`config.mk`:
```
export PLATFORM = ihp-sg13g2
export DESIGN_NAME = hazard_scoreboard
export DESIGN_NICKNAME = d
export VERILOG_FILES = /design/src/rtl/hazard_scoreboard.sv
export SDC_FILE = /design/constraint.sdc
export NUM_CORES = 1
export LEC_CHECK = 0
export BUFFER_PORTS_ARGS = -buffer_cell sg13g2_buf_2
export CORE_UTILIZATION = 50
export CTS_CLUSTER_SIZE = 5
export DETAILED_ROUTE_END_ITERATION = 12
export PLACE_DENSITY = 0.77
export SLEW_MARGIN = 40
export SYNTH_ARGS = -nofsm -noshare
export SYNTH_HDL_FRONTEND = slang
export SYNTH_SLANG_ARGS = --single-unit
export TNS_END_PERCENT = 1
```
`constraint.sdc`:
```
create_clock -name clk -period 1.2 [get_ports clk]
set_input_delay 0.12 -clock clk [delete_from_list [all_inputs] [get_ports clk]]
set_output_delay 0.12 -clock clk [all_outputs]
set_load 0.05 [all_outputs]
```
`src/rtl/hazard_scoreboard.sv`:
```
// Load-use stall / branch flush detection and forwarding-select generation for a
// 5-stage in-order pipeline, tracking the destinations of the EX, MEM and WB slots.
module hazard_scoreboard #(
    parameter int CNT_W = 16
) (
    input  logic             clk,
    input  logic             rst,
    input  logic             id_valid,
    input  logic [4:0]       id_rs,
    input  logic [4:0]       id_rt,
    input  logic             id_uses_rs,
    input  logic             id_uses_rt,
    input  logic             id_wr_en,
    input  logic [4:0]       id_wr_reg,
    input  logic             id_is_load,
    input  logic             ex_branch_taken,
    output logic             stall,
    output logic             flush,
    output logic [1:0]       fwd_a_sel,
    output logic [1:0]       fwd_b_sel,
    output logic [CNT_W-1:0] stall_count,
    output logic [CNT_W-1:0] flush_count
);

    typedef struct packed {
        logic       valid;
        logic       wr_en;
        logic [4:0] wr_reg;
        logic       is_load;
    } slot_t;

    localparam logic [CNT_W-1:0] CNT_MAX = '1;

    slot_t            ex_q, mem_q, wb_q, ex_d;
    logic [1:0]       fwd_a_q, fwd_a_d, fwd_b_q, fwd_b_d;
    logic [CNT_W-1:0] stall_cnt_q, stall_cnt_d, flush_cnt_q, flush_cnt_d;
    logic             ld_use, advance;

    function automatic logic hit(slot_t s, logic [4:0] r, logic used);
        return used && (r != 5'd0) && s.valid && s.wr_en && (s.wr_reg == r);
    endfunction

    // Youngest producer wins; a load in EX cannot forward (that case stalls instead).
    function automatic logic [1:0] sel(slot_t ex, slot_t mem, slot_t wb,
                                       logic [4:0] r, logic used);
        if (hit(ex, r, used) && !ex.is_load) return 2'd1;
        else if (hit(mem, r, used))          return 2'd2;
        else if (hit(wb, r, used))           return 2'd3;
        else                                 return 2'd0;
    endfunction

    always_comb begin
        flush   = ex_branch_taken;
        ld_use  = id_valid && ex_q.is_load &&
                  (hit(ex_q, id_rs, id_uses_rs) || hit(ex_q, id_rt, id_uses_rt));
        stall   = ld_use && !flush;
        advance = id_valid && !stall && !flush;

        ex_d = '0;
        if (advance) begin
            ex_d.valid   = 1'b1;
            ex_d.wr_en   = id_wr_en;
            ex_d.wr_reg  = id_wr_reg;
            ex_d.is_load = id_is_load;
        end

        fwd_a_d = 2'd0;
        fwd_b_d = 2'd0;
        if (advance) begin
            fwd_a_d = sel(ex_q, mem_q, wb_q, id_rs, id_uses_rs);
            fwd_b_d = sel(ex_q, mem_q, wb_q, id_rt, id_uses_rt);
        end

        stall_cnt_d = stall_cnt_q;
        if (stall && (stall_cnt_q != CNT_MAX)) stall_cnt_d = stall_cnt_q + CNT_W'(1);
        flush_cnt_d = flush_cnt_q;
        if (flush && (flush_cnt_q != CNT_MAX)) flush_cnt_d = flush_cnt_q + CNT_W'(1);
    end

    always_ff @(posedge clk) begin
        if (rst) begin
            ex_q        <= '0;
            mem_q       <= '0;
            wb_q        <= '0;
            fwd_a_q     <= 2'd0;
            fwd_b_q     <= 2'd0;
            stall_cnt_q <= '0;
            flush_cnt_q <= '0;
        end else begin
            ex_q        <= ex_d;
            mem_q       <= ex_q;
            wb_q        <= mem_q;
            fwd_a_q     <= fwd_a_d;
            fwd_b_q     <= fwd_b_d;
            stall_cnt_q <= stall_cnt_d;
            flush_cnt_q <= flush_cnt_d;
        end
    end

    assign fwd_a_sel   = fwd_a_q;
    assign fwd_b_sel   = fwd_b_q;
    assign stall_count = stall_cnt_q;
    assign flush_count = flush_cnt_q;

endmodule
```
== Word level (Yosys, flattened, before mapping) ==
Cells that the tools add are included.
Storage, ports and cells
  logic and storage cells: 72
  input bits: 23
  register bits: 58
  output and inout bits: 38
Cells by class
  bitwise logic cells: 1
  equality and inequality tests: 8
  add/subtract/negate cells: 2
  multiplexer cells: 7
  reduce and logical (&&, ||, !) cells: 38
Operators by type and width (count)
  $add 16x1->16 const B: 2
  $ne 16x16->1 const B: 2
  $eq 5x5->1: 6
  $logic_and 1x1->1: 29
  $reduce_bool 5->1: 2
  $mux 2: 4
  $mux 8: 1
  $reduce_or 3->1: 2
  $logic_not 1->1: 3
  $mux 1: 2
  $reduce_or 2->1: 1
  $logic_or 1x1->1: 1
  $not 1->1: 1

== Depth between registers and ports, before layout ==
Gate-level depths: netlist of run 1.
  depth after elaboration: 13
  gate-level depth with buffers: 7
  mapped depth without buffers: 5

== Least setup slack after synthesis of run 1 ==
No wires, ideal clock.
  path kind: flip-flop to flip-flop
  from: reg ex_q[2] (netlist name)
  to: reg stall_cnt_q[15], in the netlist stall_count[15]
  slack: -0.272 ns
  cell stages (with the launch flop): 8
  setup time: 0.120 ns
  data required time: 1.080 ns
  data arrival time: 1.351 ns
  path buffers: 2
  cells stage by stage: dfrbpq_1 > xor2_1 > nor4_1 > a22oi_1 > buf_1 > buf_2 > nor2_1 > a21o_1
On the way
  word-level cells in the longest chain between the ends: 6
RTL lines
  start: declaration: RTL line 34  | slot_t ex_q, mem_q, wb_q, ex_d;
  start signal: assignment: RTL line 82  | ex_q <= '0;
  start signal: assignment: RTL line 90  | ex_q <= ex_d;
  $eq 5x5->1: RTL line 40  | return used && (r != 5'd0) && s.valid && s.wr_en && (s.wr_reg == r);
  $logic_and 1x1->1: RTL line 40
  $logic_or 1x1->1 (*): RTL line 55  | (hit(ex_q, id_rs, id_uses_rs) || hit(ex_q, id_rt, id_uses_rt));
  $logic_and 1x1->1 (*): RTL line 54  | ld_use = id_valid && ex_q.is_load &&
  $logic_and 1x1->1 (*): RTL line 56  | stall = ld_use && !flush;
  via stall: RTL line 17  | output logic stall,
  $logic_and 1x1->1 (*): RTL line 75  | if (stall && (stall_cnt_q != CNT_MAX)) stall_cnt_d = stall_cnt_q + CNT_W'(1);
  end signal: assignment: RTL line 95  | stall_cnt_q <= stall_cnt_d;
  end: declaration: RTL line 36  | logic [CNT_W-1:0] stall_cnt_q, stall_cnt_d, flush_cnt_q, flush_cnt_d;
The timed path passes the listed nets; every way through them passes the cells marked *.
A chain may end at the register's enable or synchronous reset.

== Worst setup path after layout of run 1 ==
  from: reg ex_q[5] (netlist name)
  to: out stall
On the way
  word-level cells in the longest chain between the ends: 5
RTL lines (RTL line)
  $eq 5x5->1: 40
  $logic_and 1x1->1: 40
  $logic_or 1x1->1 (*): 55
  $logic_and 1x1->1 (*): 54
  $logic_and 1x1->1 (*): 56
  end: declaration: 17
Every way passes the cells marked *; elsewhere a longest branch is shown, timed or not.

==> results.py, run 1 <==
metrics = {
    "status": {
        "status": "finished, violations left",
        "violations": "max-fanout violations, negative setup slack",
    },
    "routing": {
        "route.vias.total": 2918,
        "ant_nets": 0,
        "via_per_inst": 5.22,
        "drc": 0,
        "wl_per_cell_um": 20.0,
        "routed_wl_um": 11200,
        "first_iter_violations": 205,
        "first_pass_iters": 6,
    },
    "floorplanning": {
        "pin_count": 61,
        "die-area_um2": 19900,
        "die_w_um": 141,
        "coreArea_um2": 10800,
        "tap_cells": 0,
        "start_util_pct": 52.1,
        "rows": 27,
        "die_h_um": 141,
    },
    "setup_path": {
        "crit_required_ps": 1080,
        "rr_worst_depth": 9,
        "critical_path_arrival_ps": 1350,
        "cp-start-kind": "register",
        "crit_fanout": 4,
        "crit_type": "register to output port",
        "end_kind": "output port",
    },
    "timing": {
        "setup_slack_ps": -274,
        "finClkSkew_ps": 5.35,
        "drv_slew": 0,
        "slew-limit-headroom_pct": 89.4,
        "period_needed_ps": 1470,
        "hold_violations": 0,
        "setup_tns_ps": -3750,
        "worst_pin_slew_ps": 267,
        "rsz0062_at_grt": "yes",
        "clock.fmax_ghz": 0.679,
        "whs_ps": 121,
        "period_share_pct": 123,
        "drv_fanout": 1,
        "setup_violations": 29,
    },
    "placement": {
        "hpwl_um": 8420,
        "post-place-cells": 514,
        "place_congestion": 0.494,
        "place.port_buffers": 60,
    },
    "clocking": {
        "htree_levels": 4,
        "root_buffer": "buf_4",
        "clkTransAtPathRegs_ps": 30,
        "cts_buffers": 17,
        "cts.path.max_buffers": 2,
        "cts_tree": "done",
        "clkLatencyLatePin_ps": 330,
        "cts_sinks": 58,
    },
    "flow_run": {
        "maxCapViolCount": 0,
    },
    "global_route": {
        "globalRouteTotalUtil_pct": 7.99,
        "first_global_vias": 2957,
        "overflow": 0,
        "grt_pass1_wl_um": 17900,
        "antenna_found_initial": 0,
        "grt_max_degree": 17,
    },
    "layout": {
        "fin_nets": 569,
        "area_delta_synth_final_pct": 39.4,
        "drive_gt1_share_pct": 20.6,
        "layout_common_cells": "buf_1 (76), buf_2 (67), tiehi (58)",
        "fin_cells": 559,
        "diodes": 0,
        "final_util_pct": 72.6,
        "final_common_cell": "buf_1",
    },
    "synth": {
        "netlist_instances": 337,
        "synth.distinct_cells": 31,
        "ys_ff_latch": 58,
        "yosysSeqAreaShare_pct": 50.6,
        "syn_area_per_cell_um2": 16.6,
        "synth_area_um2": 5610,
        "ys.flop_type": "dfrbpq_1",
        "yosys_warnings": 1,
    },
    "power_and_ir_drop": {
        "powerDensity_nw_per_um2": 582,
        "p_total_w": 0.00455,
        "p_leak_nw": 229,
        "ir_worst_vdd_mv": 5.14,
    },
    "worst_hold_path": {
        "holdCritPathClass": "input port to register",
        "hold_depth": 4,
    },
}
stage by stage:
step / cell area [um2] / worst slack [ps]
detailed placement: 7070 / -144
floorplan: 6040 / -109
CTS: 7800 / -249
global placement: 7070 / -97.8
finish: 7820 / -274
global route: 7820 / -395
layer usage:
metal	wire (um)	global-route usage, %	vias to the layer above
Metal5	2	0	-
Metal4	261	0	2
Metal3	4370	11.5	70
Metal2	6550	21.7	1263
Metal1	-	-	1583
registers in the layout, summed over array words and instances, names as in the netlist:
register	count
flush_count	16
wb_q	7
fwd_b_sel	2
mem_q	7
ex_q	8
stall_count	16
fwd_a_sel	2
where the power goes:
part	total (W)	internal (W)	switching (W)
clock	0.00169	0.00110	0.000589
combinational	0.000210	0.0000903	0.000120
sequential	0.00265	0.00264	0.00000811
critical path, stage by stage (launching register included):
cell      delay, ps
dfrbpq_2        200
buf_1            70
nand2_1          50
a221oi_1        190
a22oi_1         140
buf_8           110
buf_8            70
nor2_2           80
buf_8           110
layout make-up:
| type | instances | area (um2) |
|---|---|---|
| clock buffer | 26 | 457 |
| clock inverter | 6 | 32.7 |
| fill | 516 | 2960 |
| inverter | 25 | 136 |
| multi-input combinational | 239 | 2570 |
| sequential | 58 | 2870 |
| tie | 58 | 421 |
| timing repair buffer | 147 | 1330 |
final timing paths:
| path | startpoint | to | slack [ps] |
|---|---|---|---|
| setup / recovery | ex_q[5] | stall | -270 |
| hold / removal | ex_branch_taken | flush_count[4] | 120 |
| setup reg to reg | ex_q[5] | stall_count[6] | -190 |
| hold reg to reg | mem_q[6] | wb_q[6] | 270 |
Yosys cell counts (2+ instances only):
library cell | instances | area share (%)
nand2_1 | 15 | 1.9
nor4_1 | 13 | 2.5
mux2_1 | 9 | 2.9
a21oi_1 | 19 | 3.1
nor2b_1 | 22 | 3.6
nand2b_1 | 2 | 0.32
xor2_1 | 12 | 3.1
buf_4 | 2 | 0.52
and2_1 | 5 | 0.81
or3_1 | 8 | 1.8
and4_1 | 8 | 2.1
and3_1 | 5 | 1.1
xnor2_1 | 17 | 4.4
buf_2 | 2 | 0.32
nand3_1 | 12 | 1.9
a21o_1 | 3 | 0.68
nor2_1 | 32 | 4.1
buf_1 | 10 | 1.3
or2_1 | 2 | 0.32
inv_1 | 25 | 2.4
nor3_1 | 22 | 3.6
nand4_1 | 10 | 1.9
a221oi_1 | 2 | 0.52
dfrbpq_1 | 58 | 51
o21ai_1 | 16 | 2.6
repair_timing:
action / 4_1_cts / 5_1_grt
setup buffers: 4 / 1
hold buffers: 8 / 0
endpoints found under the hold margin: 9 / 0
endpoints found under the setup margin: 30 / 42
pin swaps: 5 / 10
resized for setup: 16 / 5
kinds of logic (layout without fill, tap and decap cells):
| group | Yosys count | after routing | share of synthesized area, % |
|---|---|---|---|
| other | 1 | 58 | 0.129 |
| buffers and inverters | 39 | 204 | 4.56 |
| XOR/XNOR | 29 | 29 | 7.50 |
| AO/OA/AOI/OAI | 41 | 41 | 7.05 |
| flip-flops | 58 | 58 | 50.6 |
| AND/OR/NAND/NOR | 160 | 160 | 27.2 |
| multiplexers | 9 | 9 | 2.91 |
(Power assumes the default switching activity.)
==> inputs of run 2 (changes only) <==
ABC_CLOCK_PERIOD_IN_PS = 1200   (was default)
CTS_BUF_LIST = sg13g2_buf_8   (was default)
==> run 2 against run 1 <==
  * The flow still finishes with violations (max-fanout violations, negative setup slack)
  * Register-to-register slack about the same
  * Design area down 1.2%
  * Count of clock-buffer cells in the layout down 9
  * First-iteration DRC count down 2.0%
  * Utilization down 0.88 points
  * Critical endpoint is now stall_count[12]
  * Largest power group unchanged
  * Highest routed layer unchanged
==> results.py, run 2 (synthesis gave the netlist of run 1 again) <==
metrics = {
    "placement": {
        "place.port_buffers": 60,
        "hpwl_um": 8420,
        "post-place-cells": 514,
        "place_congestion": 0.494,
        "place_area_um2": 7070,
    },
    "timing": {
        "slew-limit-headroom_pct": 89.4,
        "hold_violations": 0,
        "rsz0062_at_grt": "yes",
        "worst_pin_slew_ps": 266,
        "setup_violations": 29,
        "finClkSkew_ps": 5.67,
        "drv_fanout": 1,
        "drv_slew": 0,
        "clock.fmax_ghz": 0.715,
        "period_share_pct": 117,
        "setup_slack_ps": -198,
        "period_needed_ps": 1400,
    },
    "setup_path": {
        "cp-start-kind": "register",
        "critPathMaxStageDelay_ps": 200,
        "critical_path_arrival_ps": 1510,
        "crit_path_frequent_cell": "buf_1",
        "crit_fanout": 4,
        "critical-path-top-delay-family": "compound AO/OA/AOI/OAI gates",
        "end_kind": "register",
        "crit_type": "register to register",
        "path_cells": "buf_1 -> nand2_1 -> a221oi_1 -> a22oi_1 -> buf_8 -> buf_1 -> nor4_1 -> mux2_1",
        "crit_required_ps": 1310,
        "slowest_stage": "dfrbpq_2",
        "worstPathBufferInverterCount": 3,
    },
    "power_and_ir_drop": {
        "p_switching_w": 0.000724,
        "powerDensity_nw_per_um2": 584,
        "p_seq_share_pct": 58.8,
        "p_int_w": 0.00379,
        "p_leak_nw": 232,
        "ir_worst_vdd_mv": 5.10,
        "p_comb_share_pct": 4.3,
        "switching_share_pct": 16.1,
        "clockPowerShare_pct": 36.9,
    },
    "routing": {
        "first_pass_iters": 4,
        "routed_wl_um": 11100,
        "wl_per_cell_um": 20.2,
        "first_iter_violations": 201,
        "route.vias.total": 2896,
        "via_per_inst": 5.25,
        "drc": 0,
        "ant_nets": 0,
    },
    "clocking": {
        "cts.path.max_buffers": 2,
        "cts_sinks": 58,
        "htree_levels": 4,
        "cts_buffers": 17,
        "cts-hold-fix-buffers": 0,
        "cts_tree": "done",
        "clkTransAtPathRegs_ps": 30,
        "root_buffer": "buf_8",
        "clkLatencyLatePin_ps": 230,
    },
    "floorplanning": {
        "start_util_pct": 52.1,
        "pin_count": 61,
        "tap_cells": 0,
        "rows": 27,
        "die_h_um": 141,
        "coreArea_um2": 10800,
        "die_w_um": 141,
        "die-area_um2": 19900,
    },
    "global_route": {
        "grt_pass1_wl_um": 17600,
        "antenna_found_initial": 0,
        "overflow": 0,
        "grt_max_degree": 17,
        "first_global_vias": 2928,
        "globalRouteTotalUtil_pct": 7.87,
    },
    "layout": {
        "fin_nets": 562,
        "area_delta_synth_final_pct": 37.7,
        "diodes": 0,
        "fillers": 525,
        "fin_area_um2": 7730,
        "drive_gt1_share_pct": 21.9,
        "layout_common_cells": "buf_1 (68), buf_2 (67), tiehi (58)",
        "fin_cells": 552,
        "final_common_cell": "buf_1",
    },
    "worst_hold_path": {
        "holdCritPathClass": "input port to register",
    },
    "status": {
        "status": "finished, violations left",
        "violations": "max-fanout violations, negative setup slack",
    },
    "flow_run": {
        "maxCapViolCount": 0,
    },
}
[run 2: changes by cell type in the layout (fill, tap and decap cells not counted), sizes merged]
cell,change
buf,-8
dlygate4sd3,-8
inv,+9
[run 2: metrics by stage]
step	hold WS (ps)	worst slack, ps	power (W)	utilization [%]	TNS [ps]
after CTS	26.9	-148	0.00453	71.2	-1440
after detailed placement	267	-144	0.00286	65.6	-2820
after global placement	260	-97.8	0.00285	65.6	-1660
final	37.9	-198	0.00451	71.7	-3260
after floorplan	204	-109	0.00278	-	-1630
after global routing	26.8	-286	0.00465	71.7	-5340
[run 2: cell type report]
type | count | area (um2) | area share (%)
clock buffer | 17 | 401 | 5.19
tie | 58 | 421 | 5.45
multi-input combinational | 239 | 2610 | 33.7
inverter | 25 | 136 | 1.76
sequential | 58 | 2870 | 37.2
timing repair buffer | 140 | 1210 | 15.7
clock inverter | 15 | 81.6 | 1.06
[run 2: power groups by stage]
stage / logic (W) / clock network, W / registers [W]
after global routing: 0.000214 / 0.00178 / 0.00265
after CTS: 0.000187 / 0.00169 / 0.00265
after floorplan: 0.0000928 / 0 / 0.00268
final: 0.000194 / 0.00166 / 0.00265
after detailed placement: 0.000182 / 0 / 0.00267
after global placement: 0.000179 / 0 / 0.00267
[run 2: final timing paths]
kind	startpoint	endpoint	slack, ps	cells past startpoint
worst min register to register	mem_q[6]	wb_q[6]	270	1
worst min-delay path	id_wr_reg[3]	ex_q[4]	40	3
worst max-delay path	ex_q[5]	stall_count[12]	-200	8
worst max register to register	ex_q[5]	stall_count[12]	-200	8
[run 2: layer usage]
metal / vias up / wire [um] / track usage, %
Metal5: - / 3 / 0
Metal4: 2 / 294 / 0
Metal3: 68 / 4400 / 11.5
Metal2: 1255 / 6420 / 21.2
Metal1: 1571 / - / -
[run 2: timing repair]
action / CTS / global route
pin swaps: 8 / 12
setup endpoints to repair: 30 / 42
gates cloned: 0 / 0
resized for setup: 16 / 11
setup buffers: 5 / 1
[run 2: tightest hold or removal path: cells and delay by family]
family / cells / cell delay (ps)
AND/OR/NAND/NOR: 1 / 30
buffers and inverters: 2 / 90
==> inputs of run 3 (changes only) <==
CELL_PAD_IN_SITES_DETAIL_PLACEMENT = 2   (was default)
CELL_PAD_IN_SITES_GLOBAL_PLACEMENT = 2   (was default)
CORE_UTILIZATION = 34   (was 50)
HOLD_SLACK_MARGIN = 0.06   (was default)
PLACE_DENSITY = default   (was 0.77)
PLACE_DENSITY_LB_ADDON = 0.1   (was default)
==> run 3 against run 2 <==
  * The flow still finishes with violations (max-fanout violations, negative setup slack)
  * Die area grew 35%
  * Sequential cell count did not move
  * Worst hold slack better by 110 ps
  * Largest cell class unchanged
==> results.py, run 3 (synthesis gave the netlist of run 1 again) <==
metrics = {
    "global_route": {
        "first_global_vias": 3421,
        "overflow": 0,
        "antenna_found_initial": 0,
        "globalRouteTotalUtil_pct": 8.27,
        "grt_pass1_wl_um": 24400,
        "grt_max_degree": 17,
    },
    "routing": {
        "ant_nets": 0,
        "wl_metal4_um": 462,
        "wl_metal2_um": 9400,
        "routed_wl_um": 15400,
        "via_per_inst": 5.30,
        "wl_metal3_um": 5490,
        "drc": 0,
        "first_pass_iters": 6,
        "route.vias.total": 3130,
        "first_iter_violations": 152,
        "wl_per_cell_um": 26.0,
    },
    "setup_path": {
        "crit_required_ps": 1310,
        "end_kind": "register",
        "crit_type": "register to register",
        "cp-start-kind": "register",
        "crit_fanout": 4,
        "critical_path_arrival_ps": 1610,
    },
    "floorplanning": {
        "rows": 33,
        "die_w_um": 163,
        "die-area_um2": 26700,
        "start_util_pct": 35.1,
        "coreArea_um2": 16000,
        "pin_count": 61,
        "tap_cells": 0,
        "die_h_um": 163,
    },
    "clocking": {
        "cts_sinks": 58,
        "cts.path.max_buffers": 2,
        "htree_levels": 4,
        "clkLatencyLatePin_ps": 230,
        "cts_tree": "done",
        "clkTransAtPathRegs_ps": 30,
        "cts_buffers": 17,
        "root_buffer": "buf_8",
    },
    "timing": {
        "setup_violations": 29,
        "setup_tns_ps": -7110,
        "rsz0062_at_grt": "yes",
        "worst_pin_slew_ps": 293,
        "hold_violations": 0,
        "drv_fanout": 1,
        "drv_slew": 0,
        "period_share_pct": 125,
        "whs_ps": 149,
        "clock.fmax_ghz": 0.666,
        "setup_slack_ps": -301,
        "slew-limit-headroom_pct": 88.3,
        "finClkSkew_ps": 11.4,
        "period_needed_ps": 1500,
    },
    "status": {
        "status": "finished, violations left",
        "violations": "max-fanout violations, negative setup slack",
    },
    "placement": {
        "place_area_um2": 7170,
        "hpwl_um": 10700,
        "pre_cts_slack_ps": -204,
        "place.port_buffers": 60,
        "place_congestion": 0.505,
    },
    "layout": {
        "area_delta_synth_final_pct": 45.6,
        "fin_area_um2": 8170,
        "final_common_cell": "buf_1",
        "fin_nets": 601,
        "diodes": 0,
        "drive_gt1_share_pct": 22.7,
        "layout_common_cells": "buf_1 (89), buf_2 (75), tiehi (58)",
    },
    "power_and_ir_drop": {
        "powerDensity_nw_per_um2": 565,
        "ir_worst_vdd_mv": 10.2,
        "p_leak_nw": 517,
    },
    "flow_run": {
        "maxCapViolCount": 0,
    },
    "worst_hold_path": {
        "holdCritPathClass": "input port to register",
    },
}
## run 3: cell types whose count changed in the layout (fill, tap and decap cells not counted), sizes merged
| cell | previous run | this run |
|---|---|---|
| buf | 157 | 189 |
| dlygate4sd3 | 0 | 7 |
## run 3: worst max-delay path, stage by stage (launching register included)
cell and delay [ps]:
dfrbpq_2 210, or2_1 120, a221oi_1 210, buf_1 120, buf_1 70, buf_1 70
buf_1 80, buf_1 80, buf_1 70, buf_1 70, nand3_1 140, o21ai_1 90
nor2_1 50
## run 3: area by class of cell
| cell class | count | area (um2) |
|---|---|---|
| clock inverters | 15 | 81.6 |
| clock buffers | 17 | 401 |
| repair buffers | 179 | 1620 |
| tie cells | 58 | 421 |
| multi-input cells | 239 | 2650 |
| flip-flops and latches | 58 | 2860 |
| inverters | 25 | 136 |
| fillers | 1050 | 7820 |
## run 3: through the flow
stage,utilization [%],instances,power [W]
finish,51.1,591,0.00461
global route,51.1,591,0.00479
CTS,50.8,588,0.00463
detailed placement,44.8,525,0.00287
global placement,44.8,525,0.00286
floorplan,-,394,0.00278
## run 3: per-layer routing
| layer | track usage [%] | share of wire (%) | vias up |
|---|---|---|---|
| Metal2 | 23.6 | 61 | 1431 |
| Metal4 | 0.308 | 3.0 | 2 |
| Metal1 | - | - | 1651 |
| Metal3 | 10.7 | 36 | 46 |
| Metal5 | 0 | 0.013 | - |
## run 3: report_power, final
group,switching [W],internal (W)
Sequential,0.00000989,0.00264
Clock,0.000647,0.00107
Combinational,0.000145,0.000102
Total,0.000801,0.00381
## run 3: path summary, 6_finish.rpt
path	start	to	slack, ps	cells after the start
setup / recovery	ex_q[3]	fwd_a_sel[1]	-300	12
hold reg to reg	mem_q[6]	wb_q[6]	270	1
setup reg to reg	ex_q[3]	fwd_a_sel[1]	-300	12
hold / removal	rst	stall_count[11]	150	3
## run 3: what timing repair did
| action | in CTS | in global routing |
|---|---|---|
| pin swaps | 18 | 8 |
| setup endpoints to repair | 37 | 42 |
| hold buffers | 7 | 0 |
| gates resized for setup | 27 | 6 |
| endpoints found under the hold margin | 7 | 0 |
| setup buffers | 25 | 3 |
